[src/rtl/analog_pkg.sv]
// Shared geometry constants, default colours and the span test used by the
// analog bar renderer for both fill and peak-marker hits.
package analog_pkg;

    localparam int COORD_W = 10;
    localparam int CMP_W   = 11;

    localparam logic [11:0] DEF_FILL_RGB = 12'hFFF;
    localparam logic [11:0] DEF_PEAK_RGB = 12'hF00;
    localparam logic [11:0] DEF_BG_RGB   = 12'h000;

    // Left-growing spans test x+len > ox so the origin column never underflows.
    function automatic logic bar_hit(
        input logic [COORD_W-1:0] x,
        input logic [COORD_W-1:0] y,
        input logic [COORD_W-1:0] ox,
        input logic [COORD_W-1:0] oy,
        input logic [CMP_W-1:0]   len,
        input logic               dir,
        input logic [COORD_W-1:0] h
    );
        logic [CMP_W-1:0] xe, ye, oxe, oye, he;
        logic             row_hit, col_hit;
        xe  = {1'b0, x};
        ye  = {1'b0, y};
        oxe = {1'b0, ox};
        oye = {1'b0, oy};
        he  = {1'b0, h};
        row_hit = (ye >= oye) && (ye <= oye + he);
        if (dir) begin
            col_hit = (xe + len > oxe) && (xe <= oxe);
        end else begin
            col_hit = (xe >= oxe) && (xe < oxe + len);
        end
        return row_hit && col_hit;
    endfunction

endpackage

[src/rtl/peak_hold_channel.sv]
// Per-bar frame-sampled shadow value plus peak-hold tracker with hold time
// and saturating decay that never drops below the newest sample.
module peak_hold_channel #(
    parameter int VALUE_W     = 8,
    parameter int HOLD_FRAMES = 30,
    parameter int DECAY_STEP  = 4
) (
    input  logic               clk,
    input  logic               reset_n,
    input  logic               frame_tick,
    input  logic [VALUE_W-1:0] value,
    output logic [VALUE_W-1:0] S,
    output logic [VALUE_W-1:0] P
);

    localparam int HOLD_W = (HOLD_FRAMES > 0) ? $clog2(HOLD_FRAMES + 1) : 1;

    logic [VALUE_W-1:0] s_q, s_d;
    logic [VALUE_W-1:0] p_q, p_d;
    logic [HOLD_W-1:0]  h_q, h_d;
    logic [VALUE_W:0]   dec;

    always_comb begin
        s_d = s_q;
        p_d = p_q;
        h_d = h_q;
        // Extra MSB acts as the borrow flag for the saturating decay.
        dec = {1'b0, p_q} - (VALUE_W + 1)'(DECAY_STEP);
        if (frame_tick) begin
            s_d = value;
            if (value >= p_q) begin
                p_d = value;
                h_d = HOLD_W'(HOLD_FRAMES);
            end else if (h_q != '0) begin
                h_d = h_q - 1'b1;
            end else begin
                p_d = dec[VALUE_W] ? '0 : dec[VALUE_W-1:0];
                if (p_d < value) begin
                    p_d = value;
                end
            end
        end
    end

    always_ff @(posedge clk or negedge reset_n) begin
        if (!reset_n) begin
            s_q <= '0;
            p_q <= '0;
            h_q <= '0;
        end else begin
            s_q <= s_d;
            p_q <= p_d;
            h_q <= h_d;
        end
    end

    assign S = s_q;
    assign P = p_q;

endmodule

[src/rtl/analog_bar_renderer.sv]
// Renders N analog-value bars with peak markers for the VGA overlay; two
// register stages from (x, y) to the bar_on / bar_rgb_data pair.
module analog_bar_renderer
    import analog_pkg::*;
#(
    parameter int unsigned                     NUM_BARS    = 2,
    parameter int                              VALUE_W     = 8,
    parameter int                              LEN_SHIFT   = 1,
    parameter int                              BAR_HEIGHT  = 14,
    parameter logic [NUM_BARS*COORD_W-1:0]     BAR_X       = {10'd312, 10'd35},
    parameter logic [NUM_BARS*COORD_W-1:0]     BAR_Y       = {10'd162, 10'd162},
    parameter logic [NUM_BARS-1:0]             BAR_DIR     = 2'b10,
    parameter int                              HOLD_FRAMES = 30,
    parameter int                              DECAY_STEP  = 4,
    parameter logic [11:0]                     FILL_RGB    = DEF_FILL_RGB,
    parameter logic [11:0]                     PEAK_RGB    = DEF_PEAK_RGB,
    parameter logic [11:0]                     BG_RGB      = DEF_BG_RGB
) (
    input  logic                          clk,
    input  logic                          reset_n,
    input  logic [COORD_W-1:0]            x,
    input  logic [COORD_W-1:0]            y,
    input  logic                          frame_tick,
    input  logic [NUM_BARS*VALUE_W-1:0]   values,
    output logic                          bar_on,
    output logic [11:0]                   bar_rgb_data
);

    localparam logic [COORD_W-1:0] HGT = COORD_W'(BAR_HEIGHT);

    logic [VALUE_W-1:0]  shadow [NUM_BARS];
    logic [VALUE_W-1:0]  peak   [NUM_BARS];

    logic [NUM_BARS-1:0] fill_q, fill_d;
    logic [NUM_BARS-1:0] mark_q, mark_d;
    logic                on_q, on_d;
    logic [11:0]         rgb_q, rgb_d;

    for (genvar g = 0; g < NUM_BARS; g++) begin : g_bar
        peak_hold_channel #(
            .VALUE_W    (VALUE_W),
            .HOLD_FRAMES(HOLD_FRAMES),
            .DECAY_STEP (DECAY_STEP)
        ) u_chan (
            .clk       (clk),
            .reset_n   (reset_n),
            .frame_tick(frame_tick),
            .value     (values[g*VALUE_W +: VALUE_W]),
            .S         (shadow[g]),
            .P         (peak[g])
        );
    end

    always_comb begin
        logic [CMP_W-1:0] len, mlen;
        len    = '0;
        mlen   = '0;
        fill_d = '0;
        mark_d = '0;
        for (int unsigned i = 0; i < NUM_BARS; i++) begin
            len  = CMP_W'(shadow[i] >> LEN_SHIFT);
            mlen = CMP_W'(peak[i] >> LEN_SHIFT);
            fill_d[i] = bar_hit(x, y, BAR_X[i*COORD_W +: COORD_W], BAR_Y[i*COORD_W +: COORD_W],
                                len, BAR_DIR[i], HGT);
            // Single marker column = span of M+1 minus span of M.
            mark_d[i] = (peak[i] != '0)
                && bar_hit(x, y, BAR_X[i*COORD_W +: COORD_W], BAR_Y[i*COORD_W +: COORD_W],
                           mlen + CMP_W'(1), BAR_DIR[i], HGT)
                && !bar_hit(x, y, BAR_X[i*COORD_W +: COORD_W], BAR_Y[i*COORD_W +: COORD_W],
                            mlen, BAR_DIR[i], HGT);
        end
    end

    always_comb begin
        logic found;
        found = 1'b0;
        on_d  = 1'b0;
        rgb_d = BG_RGB;
        for (int unsigned i = 0; i < NUM_BARS; i++) begin
            if (!found && (mark_q[i] || fill_q[i])) begin
                found = 1'b1;
                on_d  = 1'b1;
                rgb_d = mark_q[i] ? PEAK_RGB : FILL_RGB;
            end
        end
    end

    always_ff @(posedge clk or negedge reset_n) begin
        if (!reset_n) begin
            fill_q <= '0;
            mark_q <= '0;
            on_q   <= 1'b0;
            rgb_q  <= 12'h000;
        end else begin
            fill_q <= fill_d;
            mark_q <= mark_d;
            on_q   <= on_d;
            rgb_q  <= rgb_d;
        end
    end

    assign bar_on       = on_q;
    assign bar_rgb_data = rgb_q;

endmodule

[config.mk]
export PLATFORM = asap7
export DESIGN_NAME = analog_bar_renderer
export DESIGN_NICKNAME = d
export VERILOG_FILES = /design/src/rtl/analog_pkg.sv /design/src/rtl/peak_hold_channel.sv /design/src/rtl/analog_bar_renderer.sv
export SDC_FILE = /design/constraint.sdc
export NUM_CORES = 1
export LEC_CHECK = 0
export BUFFER_PORTS_ARGS = -buffer_cell BUFx2_ASAP7_75t_R
export CORE_MARGIN = 1.5
export CORE_UTILIZATION = 55
export CORNER = BC
export CTS_CLUSTER_SIZE = 30
export DETAILED_ROUTE_END_ITERATION = 12
export PLACE_DENSITY = 0.91
export SYNTH_ARGS = -nofsm -noshare
export SYNTH_HDL_FRONTEND = slang
export SYNTH_SLANG_ARGS = --single-unit
[constraint.sdc]
# times in ps, capacitances in fF
create_clock -name clk -period 280 [get_ports clk]
set_input_delay 14 -clock clk [delete_from_list [all_inputs] [get_ports clk]]
set_output_delay 14 -clock clk [all_outputs]
set_load 1 [all_outputs]
==> results of run 1 <==
-- worst max-delay path, cell delays in order, from the launching register on --
cell and delay, ps:
DFFASRHQNx1 53, BUFx3 23, XOR2x2 20, AO21x1 18
OA22x2 20, AO222x2 28, OA211x2 27, OA211x2 31
NOR2x1 12, AO221x1 19, OA21x2 16
-- through the flow --
step / setup WS (ps) / util [%] / std cells / area [um^2]
floorplan: 1.854 / - / 619 / 71.62
global placement: 0.5588 / 62.10 / 741 / 77.22
detailed placement: -2.254 / 62.10 / 741 / 77.22
CTS: 2.011 / 64.42 / 776 / 80.10
global route: -2.215 / 65.16 / 784 / 81.02
finish: 1.033 / 65.16 / 784 / 81.02
-- cells in the final DEF, fill, tap and decap left out, types with 19 or more instances in the layout --
cell         instances
OR3x1               26
BUFx3               47
INVx1               59
TIEHIx1             46
OA211x2             25
BUFx2               75
AO21x1              67
AND2x2              26
DFFASRHQNx1         46
OA21x2              34
OR2x2               19
NAND2x1             30
-- routing by layer --
metal,wire length (um),track usage [%],vias to the layer above
M7,0,0,-
M6,0,0,0
M5,37,1.810,0
M4,208,2.339,40
M3,778,18.49,530
M2,511,19.64,3162
M1,-,-,2259
-- cell families (layout without fill, tap and decap cells) --
| kind of cell | after synthesis | after routing | share of synthesized area (%) |
|---|---|---|---|
| compound gates | 206 | 207 | 33.79 |
| simple gates | 166 | 166 | 22.25 |
| buf+inv | 113 | 195 | 9.902 |
| flops | 46 | 46 | 25.04 |
| xor+xnor | 25 | 25 | 5.757 |
| fa+ha+maj | 17 | 17 | 3.203 |
| other cells | 1 | 46 | 0.06280 |
-- where the power goes --
group	internal (uW)	leakage, uW	total [uW]	switching (uW)
Sequential	320	0.00538	408	88.7
Combinational	779	0.0408	1450	670
Clock	51.9	0.000538	140	88.4
-- area by class of cell --
type	count	area share [%]
flip-flops and latches	46	21.52
inverters	62	3.401
tie cells	46	2.483
clock buffers	6	0.7198
repair buffers	125	12.45
clock inverters	2	0.1979
multi-input cells	415	56.27
well taps	82	2.951
-- flip-flops by register name, summed over array words and instances (netlist names) --
| signal | count |
|---|---|
| bar_on | 1 |
| bar_rgb_data | 1 |
| g_bar.u_chan.h_q | 10 |
| fill_q | 2 |
| g_bar.u_chan.S | 14 |
| g_bar.u_chan.P | 16 |
| mark_q | 2 |
-- cells in the mapped netlist, types with 2 or more instances --
| library cell | count | area, um^2 |
|---|---|---|
| AND2x2 | 26 | 2.274 |
| AND3x1 | 17 | 1.487 |
| AND4x1 | 11 | 1.123 |
| AND5x1 | 5 | 0.5832 |
| AO21x1 | 67 | 5.861 |
| AO221x1 | 13 | 1.895 |
| AO222x2 | 2 | 0.3499 |
| AO22x1 | 3 | 0.3937 |
| AO31x2 | 2 | 0.4666 |
| AO32x1 | 12 | 1.400 |
| AOI211x1 | 5 | 0.8748 |
| AOI21x1 | 17 | 1.983 |
| AOI22x1 | 4 | 0.5832 |
| BUFx2 | 43 | 3.135 |
| BUFx3 | 2 | 0.1750 |
| BUFx6f | 6 | 0.8748 |
| DFFASRHQNx1 | 46 | 17.44 |
| INVx1 | 62 | 2.712 |
| MAJx2 | 17 | 2.231 |
| NAND2x1 | 30 | 2.624 |
| NAND3x1 | 4 | 0.6415 |
| NOR2x1 | 15 | 1.312 |
| NOR3x1 | 2 | 0.3208 |
| OA211x2 | 24 | 2.799 |
| OA21x2 | 34 | 3.470 |
| OA22x2 | 5 | 0.7290 |
| OA31x2 | 3 | 0.6561 |
| OAI21x1 | 10 | 1.166 |
| OAI22x1 | 2 | 0.2916 |
| OR2x2 | 19 | 1.662 |
| OR3x1 | 26 | 2.274 |
| OR3x4 | 2 | 0.2624 |
| OR4x1 | 8 | 0.8165 |
| XNOR2x2 | 17 | 2.726 |
| XOR2x2 | 8 | 1.283 |
-- how the worst max path moves through the flow --
| stage | cells after the start | slack [ps] | end |
|---|---|---|---|
| 6_report | 10 | 1 | g_bar[1].u_chan.P[2]$_DFFE_PN0P_ |
| 5_1_grt | 10 | -2 | g_bar[1].u_chan.P[2]$_DFFE_PN0P_ |
| 4_1_cts | 11 | 2 | mark_q[1]$_DFF_PN0_ |
| 3_5_place_dp | 10 | -2 | g_bar[1].u_chan.P[2]$_DFFE_PN0P_ |
| 3_3_place_gp | 10 | 0.6 | g_bar[1].u_chan.P[2]$_DFFE_PN0P_ |
| 2_1_floorplan | 11 | 2 | g_bar[1].u_chan.P[3]$_DFFE_PN0P_ |
-- what timing repair did --
action / 4_1_cts / 5_1_grt
resized for setup: 0 / 6
gates cloned: 1 / 0
hold endpoints to repair: 22 / 2
setup buffers: 5 / 6
pin swaps: 1 / 14
setup endpoints to repair: 8 / 10
hold buffers: 21 / 2
==> impl_metrics.env, run 1 <==
export IMPL_ys_flop_type="DFFASRHQNx1"
export IMPL_multi_input_area_um2=45.59
export IMPL_area_growth_pct=16.33
export IMPL_hp_class="in -> reg"
export IMPL_cts_clk_slew_worst_paths_ps=22
export IMPL_layout_drive_gt1_share_pct=42.88
export IMPL_power_leakage_uw=0.04668
export IMPL_crit_path_start="g_bar[1].u_chan.P[3]$_DFFE_PN0P_"
export IMPL_vdd_drop_max_mv=12.16
export IMPL_synth_seq_cells=46
export IMPL_crit_arrival_ps=313
export IMPL_rr_startpoint="g_bar[1].u_chan.P[3]$_DFFE_PN0P_"
export IMPL_finalClockSkew_ps=3.415
export IMPL_tns_ps=0
export IMPL_holdPathEnd="fill_q[1]$_DFF_PN0_"
export IMPL_min_period_ps=279.0
export IMPL_finalHoldViolCount=1
export IMPL_io_buffers=51
export IMPL_pin_count=52
export IMPL_dpl_hpwl_um=1149
export IMPL_r2r_end="g_bar[1].u_chan.P[2]$_DFFE_PN0P_"
export IMPL_timing_worst_setup_path_type="reg -> reg"
export IMPL_finalSetupViolations=0
export IMPL_grt_max_degree=47
export IMPL_gp_congestion=0.5398
export IMPL_fin_nets=740
export IMPL_synthesis_area_um2=69.65
export IMPL_antenna_cells=0
export IMPL_tightest_slew_ps=166.0
export IMPL_yosys_cell_types_count=40
export IMPL_syn_avg_cell_area_um2=0.1213
export IMPL_whs_ps=-0.5704
export IMPL_cts_tree="done"
export IMPL_numCtsBuffers=5
export IMPL_reg2reg_slack_ps=1
export IMPL_grt_pass1_vias=5419
export IMPL_viasPerCell=7.642
export IMPL_clk_latency_ps=45
export IMPL_grt_pass1_wl_um=2479
export IMPL_finalCritPeriodShare_pct=99.63
export IMPL_drc=0
export IMPL_fillers=571
export IMPL_required_ps=314
export IMPL_num_vias=5991
export IMPL_chipHeight_um=14.25
export IMPL_start_kind="flop"
export IMPL_overflow=0
export IMPL_die_x_um=14.25
export IMPL_hp_start="x[8]"
export IMPL_clock_path_buffers=2
export IMPL_wl_per_cell_um=1.958
export IMPL_synthCells=574
export IMPL_ctsRootBufferMaster="BUFx4"
export IMPL_synth_seq_area_share_pct=25.04
export IMPL_maxSlewViolCount=0
export IMPL_synthArstFlopShare_pct=100.0
export IMPL_regArea_um2=17.44
export IMPL_drt_initial_drc_count=185
export IMPL_grt_setup_unrepaired="yes"
export IMPL_hold_depth=2
export IMPL_ant_nets=0
export IMPL_max_cap_viol_count=0
export IMPL_yosys_warnings=1
export IMPL_dr_pass1_iters=4
export IMPL_power_uw=1998
export IMPL_cp_max_fo=6
export IMPL_outcome="finished, violations left"
export IMPL_max_freq_mhz=3585
export IMPL_cp_end_kind="flop"
export IMPL_cts_sinks=46
export IMPL_initial_core_util_pct=56.02
export IMPL_routed_wl_um=1535
export IMPL_dieArea_um2=203.1
export IMPL_track_usage_pct=8.743
export IMPL_slew_limit_headroom_pct=48.13
export IMPL_cts_htree_levels=2
export IMPL_violations="negative hold slack"
export IMPL_cellPowerDensity_nw_per_um2=24650
export IMPL_coreArea_um2=124.3
export IMPL_num_rows=41
export IMPL_r2r_cells=10
(Power assumes the default switching activity.)
==> run 2: changes to the inputs <==
CORE_ASPECT_RATIO = 1.1   (was not set)
==> impl_metrics.env, run 2 (same netlist as run 1, synthesis figures left out) <==
export IMPL_outcome="finished, violations left"
export IMPL_violations="negative hold slack, negative setup slack"
export IMPL_antenna_cells=0
export IMPL_dp_cells=744
export IMPL_required_ps=312
export IMPL_clk_latency_ps=45
export IMPL_viasPerCell=7.803
export IMPL_grt_max_degree=47
export IMPL_vdd_drop_max_mv=11.97
export IMPL_finalHoldViolCount=7
export IMPL_cellPowerDensity_nw_per_um2=25080
export IMPL_numCtsBuffers=5
export IMPL_dpl_hpwl_um=1166
export IMPL_initial_core_util_pct=56.11
export IMPL_num_rows=43
export IMPL_area_growth_pct=17.04
export IMPL_gp_congestion=0.6365
export IMPL_wl_m2_um=527
export IMPL_coreArea_um2=124.1
export IMPL_pin_count=52
export IMPL_dr_pass1_iters=4
export IMPL_chipHeight_um=14.80
export IMPL_whs_ps=-6.255
export IMPL_clock_path_buffers=2
export IMPL_wl_m3_um=860
export IMPL_cp_max_fo=6
export IMPL_post_route_util_pct=65.67
export IMPL_crit_arrival_ps=316
export IMPL_overflow=0
export IMPL_drc=0
export IMPL_io_buffers=51
export IMPL_grt_pass1_wl_um=2575
export IMPL_tightest_slew_ps=169.1
export IMPL_timing_final_ws_setup_ps=-3.776
export IMPL_max_freq_mhz=3524
export IMPL_num_vias=6164
export IMPL_layout_drive_gt1_share_pct=42.76
export IMPL_die_x_um=13.73
export IMPL_postPlaceCellArea_um2=77.13
export IMPL_m4_wirelength_um=195
export IMPL_final_common_cell="BUFx2"
export IMPL_finish_instance_area_um2=81.52
export IMPL_cp_end_kind="flop"
export IMPL_dieArea_um2=203.2
export IMPL_cts_sinks=46
export IMPL_layout_common_cells="75 x BUFx2, 67 x AO21x1, 61 x INVx1"
export IMPL_min_period_ps=283.8
export IMPL_finalSetupViolations=7
export IMPL_ant_nets=0
export IMPL_cts_htree_levels=2
export IMPL_finalClockSkew_ps=2.799
export IMPL_grt_pass1_vias=5575
export IMPL_drt_initial_drc_count=184
export IMPL_power_leakage_uw=0.04712
export IMPL_wl_per_cell_um=2.062
export IMPL_timing_worst_setup_path_type="reg -> reg"
export IMPL_routed_wl_um=1629
export IMPL_grt_setup_unrepaired="yes"
export IMPL_track_usage_pct=9.338
export IMPL_maxSlewViolCount=0
export IMPL_max_cap_viol_count=0
export IMPL_stdcell_count=790
export IMPL_cts_clk_slew_worst_paths_ps=22
export IMPL_hp_class="in -> async"
export IMPL_finalCritPeriodShare_pct=101.3
export IMPL_largest_reg_flops=16
export IMPL_ctsRootBufferMaster="BUFx4"
export IMPL_fin_nets=742
export IMPL_cts_tree="done"
export IMPL_start_kind="flop"
export IMPL_slew_limit_headroom_pct=47.15
## run 2: final timing paths
path | from | end | slack [ps] | cells after the start
max in group asynchronous | reset_n | g_bar[1].u_chan.S[5]$_DFFE_PN0P_ | 248 | 1
hold reg to reg | g_bar[0].u_chan.h_q[0]$_DFFE_PN0P_ | g_bar[0].u_chan.h_q[0]$_DFFE_PN0P_ | 41 | 1
setup reg to reg | g_bar[1].u_chan.P[2]$_DFFE_PN0P_ | g_bar[1].u_chan.P[6]$_DFFE_PN0P_ | -4 | 10
setup / recovery | g_bar[1].u_chan.P[2]$_DFFE_PN0P_ | g_bar[1].u_chan.P[6]$_DFFE_PN0P_ | -4 | 10
hold / removal | reset_n | g_bar[0].u_chan.P[6]$_DFFE_PN0P_ | -6 | 1
min in group clk | values[9] | g_bar[1].u_chan.S[1]$_DFFE_PN0P_ | 1 | 3
## run 2: final cells by class
type | count | area, um^2
fillers | 576 | 42.62
multi-input cells | 415 | 45.69
well taps | 86 | 2.508
tie cells | 46 | 2.012
repair buffers | 127 | 10.19
inverters | 62 | 2.756
flip-flops and latches | 46 | 17.44
clock inverters | 2 | 0.1750
clock buffers | 6 | 0.7436
## run 2: worst max-delay path, stage by stage, from the launching register on
cell and delay [ps]:
DFFASRHQNx1 60, BUFx3 21, XOR2x2 18, AO21x1 18, OA22x2 19, AO222x2 29, OA211x2 28, OA211x2 30
OR3x1 23, AO21x1 17, OAI21x1 6
## run 2: metal layers
layer | part of all wire (%) | global-route usage [%] | up-vias
M7 | 0 | 0 | -
M5 | 2.8 | 2.440 | 0
M3 | 53 | 20.73 | 505
M6 | 0 | 0 | 0
M1 | - | - | 2263
M4 | 12 | 1.661 | 52
M2 | 32 | 20.15 | 3344
## run 2: timing repair
action                                  4_1_cts  5_1_grt
gates resized for setup                       2        5
setup buffers                                 6        8
cloned                                        1        0
hold endpoints to repair                     18        0
hold buffers                                 23        0
pin swaps                                     4       14
endpoints found under the setup margin        6       14
## run 2: power breakdown
group / total, uW / switching (uW) / internal (uW)
combinational: 1470 / 677 / 789
sequential: 414 / 94.1 / 320
clock: 164 / 92.0 / 72.1
## run 2: through the flow
step           total power (uW)  TNS (ps)  worst slack [ps]
2_1_floorplan              1576         0             1.854
3_3_place_gp               1726    -5.940            -5.129
3_5_place_dp               1757    -26.66            -9.385
4_1_cts                    1966         0            0.4524
5_1_grt                    2095    -26.47            -5.343
6_report                   2044    -15.19            -3.776
==> run 3: changes to the inputs <==
CORE_UTILIZATION = 40   (was 55)
PLACE_DENSITY = not set   (was 0.91)
==> impl_metrics.env, run 3 (same netlist as run 1, synthesis figures left out) <==
export IMPL_max_cap_viol_count=0
export IMPL_grt_setup_unrepaired="yes"
export IMPL_cts_htree_levels=2
export IMPL_ant_nets=0
export IMPL_layout_common_cells="79 x BUFx2, 67 x AO21x1, 59 x INVx1"
export IMPL_antenna_cells=0
export IMPL_final_common_cell="BUFx2"
export IMPL_io_buffers=51
export IMPL_vdd_drop_max_mv=5.261
export IMPL_reg2reg_slack_ps=-4
export IMPL_dpl_hpwl_um=1178
export IMPL_cellPowerDensity_nw_per_um2=24630
export IMPL_finalHoldViolCount=0
export IMPL_finalClockSkew_ps=3.230
export IMPL_clk_latency_ps=46
export IMPL_timing_worst_setup_path_type="reg -> reg"
export IMPL_max_freq_mhz=3525
export IMPL_pin_count=52
export IMPL_rr_startpoint="g_bar[1].u_chan.P[5]$_DFFE_PN0P_"
export IMPL_area_growth_pct=18.53
export IMPL_viasPerCell=7.122
export IMPL_multi_input_area_um2=45.64
export IMPL_hp_start="values[15]"
export IMPL_numCtsBuffers=5
export IMPL_overflow=0
export IMPL_layout_drive_gt1_share_pct=43.66
export IMPL_required_ps=315
export IMPL_grt_pass1_wl_um=2468
export IMPL_cp_end_kind="flop"
export IMPL_ctsRootBufferMaster="BUFx4"
export IMPL_outcome="finished, violations left"
export IMPL_clock_path_buffers=2
export IMPL_dr_pass1_iters=4
export IMPL_dp_cells=763
export IMPL_chipHeight_um=16.84
export IMPL_finalSetupViolations=4
export IMPL_slew_limit_headroom_pct=48.64
export IMPL_initial_core_util_pct=41.18
export IMPL_post_route_util_pct=48.81
export IMPL_violations="negative setup slack"
export IMPL_grt_max_degree=47
export IMPL_die_x_um=15.58
export IMPL_wl_per_cell_um=1.900
export IMPL_fillers=877
export IMPL_cts_tree="done"
export IMPL_drt_initial_drc_count=99
export IMPL_timing_final_ws_setup_ps=-3.655
export IMPL_grt_pass1_vias=5228
export IMPL_cts_clk_slew_worst_paths_ps=23
export IMPL_power_uw=2034
export IMPL_fin_nets=748
export IMPL_regArea_um2=17.44
export IMPL_r2r_cells=9
export IMPL_hold_depth=3
export IMPL_whs_ps=2.652
export IMPL_crit_arrival_ps=318
export IMPL_num_rows=50
export IMPL_largest_reg_flops=16
export IMPL_num_vias=5769
export IMPL_power_leakage_uw=0.04765
export IMPL_hp_class="in -> reg"
export IMPL_routed_wl_um=1539
export IMPL_holdPathEnd="g_bar[1].u_chan.P[7]$_DFFE_PN0P_"
export IMPL_stdcell_count=810
export IMPL_cp_max_fo=6
export IMPL_gp_congestion=0.5381
export IMPL_tightest_slew_ps=164.4
export IMPL_dieArea_um2=262.4
export IMPL_drc=0
export IMPL_coreArea_um2=169.1
export IMPL_finalCritPeriodShare_pct=101.3
export IMPL_maxSlewViolCount=0
export IMPL_min_period_ps=283.7
export IMPL_start_kind="flop"
export IMPL_cts_sinks=46
export IMPL_track_usage_pct=6.989
export IMPL_r2r_end="g_bar[1].u_chan.P[3]$_DFFE_PN0P_"
-- run 3: cell types whose count changed in the layout (fill, tap and decap cells not counted), sizes merged --
cell   before  now
BUF       133  141
OA211      25   24
INV        64   63
-- run 3: how the worst max path moves through the flow --
stage | start | endpoint | slack (ps) | cells after the start
final | g_bar[1].u_chan.P[5]$_DFFE_PN0P_ | g_bar[1].u_chan.P[3]$_DFFE_PN0P_ | -4 | 9
after global routing | g_bar[1].u_chan.P[2]$_DFFE_PN0P_ | g_bar[1].u_chan.P[3]$_DFFE_PN0P_ | -7 | 10
after CTS | g_bar[1].u_chan.P[3]$_DFFE_PN0P_ | g_bar[1].u_chan.P[2]$_DFFE_PN0P_ | -1 | 9
after detailed placement | g_bar[1].u_chan.P[2]$_DFFE_PN0P_ | mark_q[1]$_DFF_PN0_ | -1 | 10
after global placement | g_bar[1].u_chan.P[6]$_DFFE_PN0P_ | g_bar[1].u_chan.P[2]$_DFFE_PN0P_ | 2 | 9
after floorplan | g_bar[1].u_chan.P[5]$_DFFE_PN0P_ | g_bar[1].u_chan.P[3]$_DFFE_PN0P_ | 2 | 11
-- run 3: what timing repair did --
action,in CTS,in global routing
endpoints found under the hold margin,28,1
setup buffers,3,9
endpoints found under the setup margin,2,12
hold buffers,26,1
pin swaps,1,13
gates resized for setup,2,9
-- run 3: final cells by class --
| type | instances | share of cell area, % |
|---|---|---|
| multi-input cells | 414 | 55.28 |
| flip-flops and latches | 46 | 21.12 |
| repair buffers | 134 | 13.18 |
| well taps | 100 | 3.532 |
| inverters | 62 | 3.338 |
| tie cells | 46 | 2.437 |
| clock buffers | 7 | 0.9890 |
| clock inverters | 1 | 0.1236 |
-- run 3: power by group --
part,switching [uW],total [uW],leakage [uW],internal [uW]
logic,656,1460,0.0415,800
registers,92.2,412,0.00538,320
clock network,91.2,166,0.000734,74.7
-- run 3: routing by layer --
| layer | track usage [%] | wire, um |
|---|---|---|
| M5 | 1.450 | 28 |
| M2 | 17.07 | 653 |
| M6 | 0 | 0 |
| M3 | 13.78 | 744 |
| M4 | 1.546 | 112 |
| M7 | 0 | 0 |
-- run 3: worst max-delay path, cell delays in order (launching register included) --
cell	delay (ps)
DFFASRHQNx1	53
AND5x2	31
AO32x1	24
AO221x1	22
AO222x2	30
OA211x2	25
OA211x2	32
BUFx6f	18
OA211x2	23
AOI21x1	11
-- run 3: stage by stage --
stage | cell area (um^2) | worst slack, ps | setup TNS [ps]
2_1_floorplan | 71.62 | 1.854 | 0
3_3_place_gp | 78.09 | 1.537 | 0
3_5_place_dp | 78.09 | -0.9844 | -0.9844
4_1_cts | 81.20 | -1.043 | -1.043
5_1_grt | 82.55 | -6.787 | -35.53
6_report | 82.55 | -3.655 | -9.408
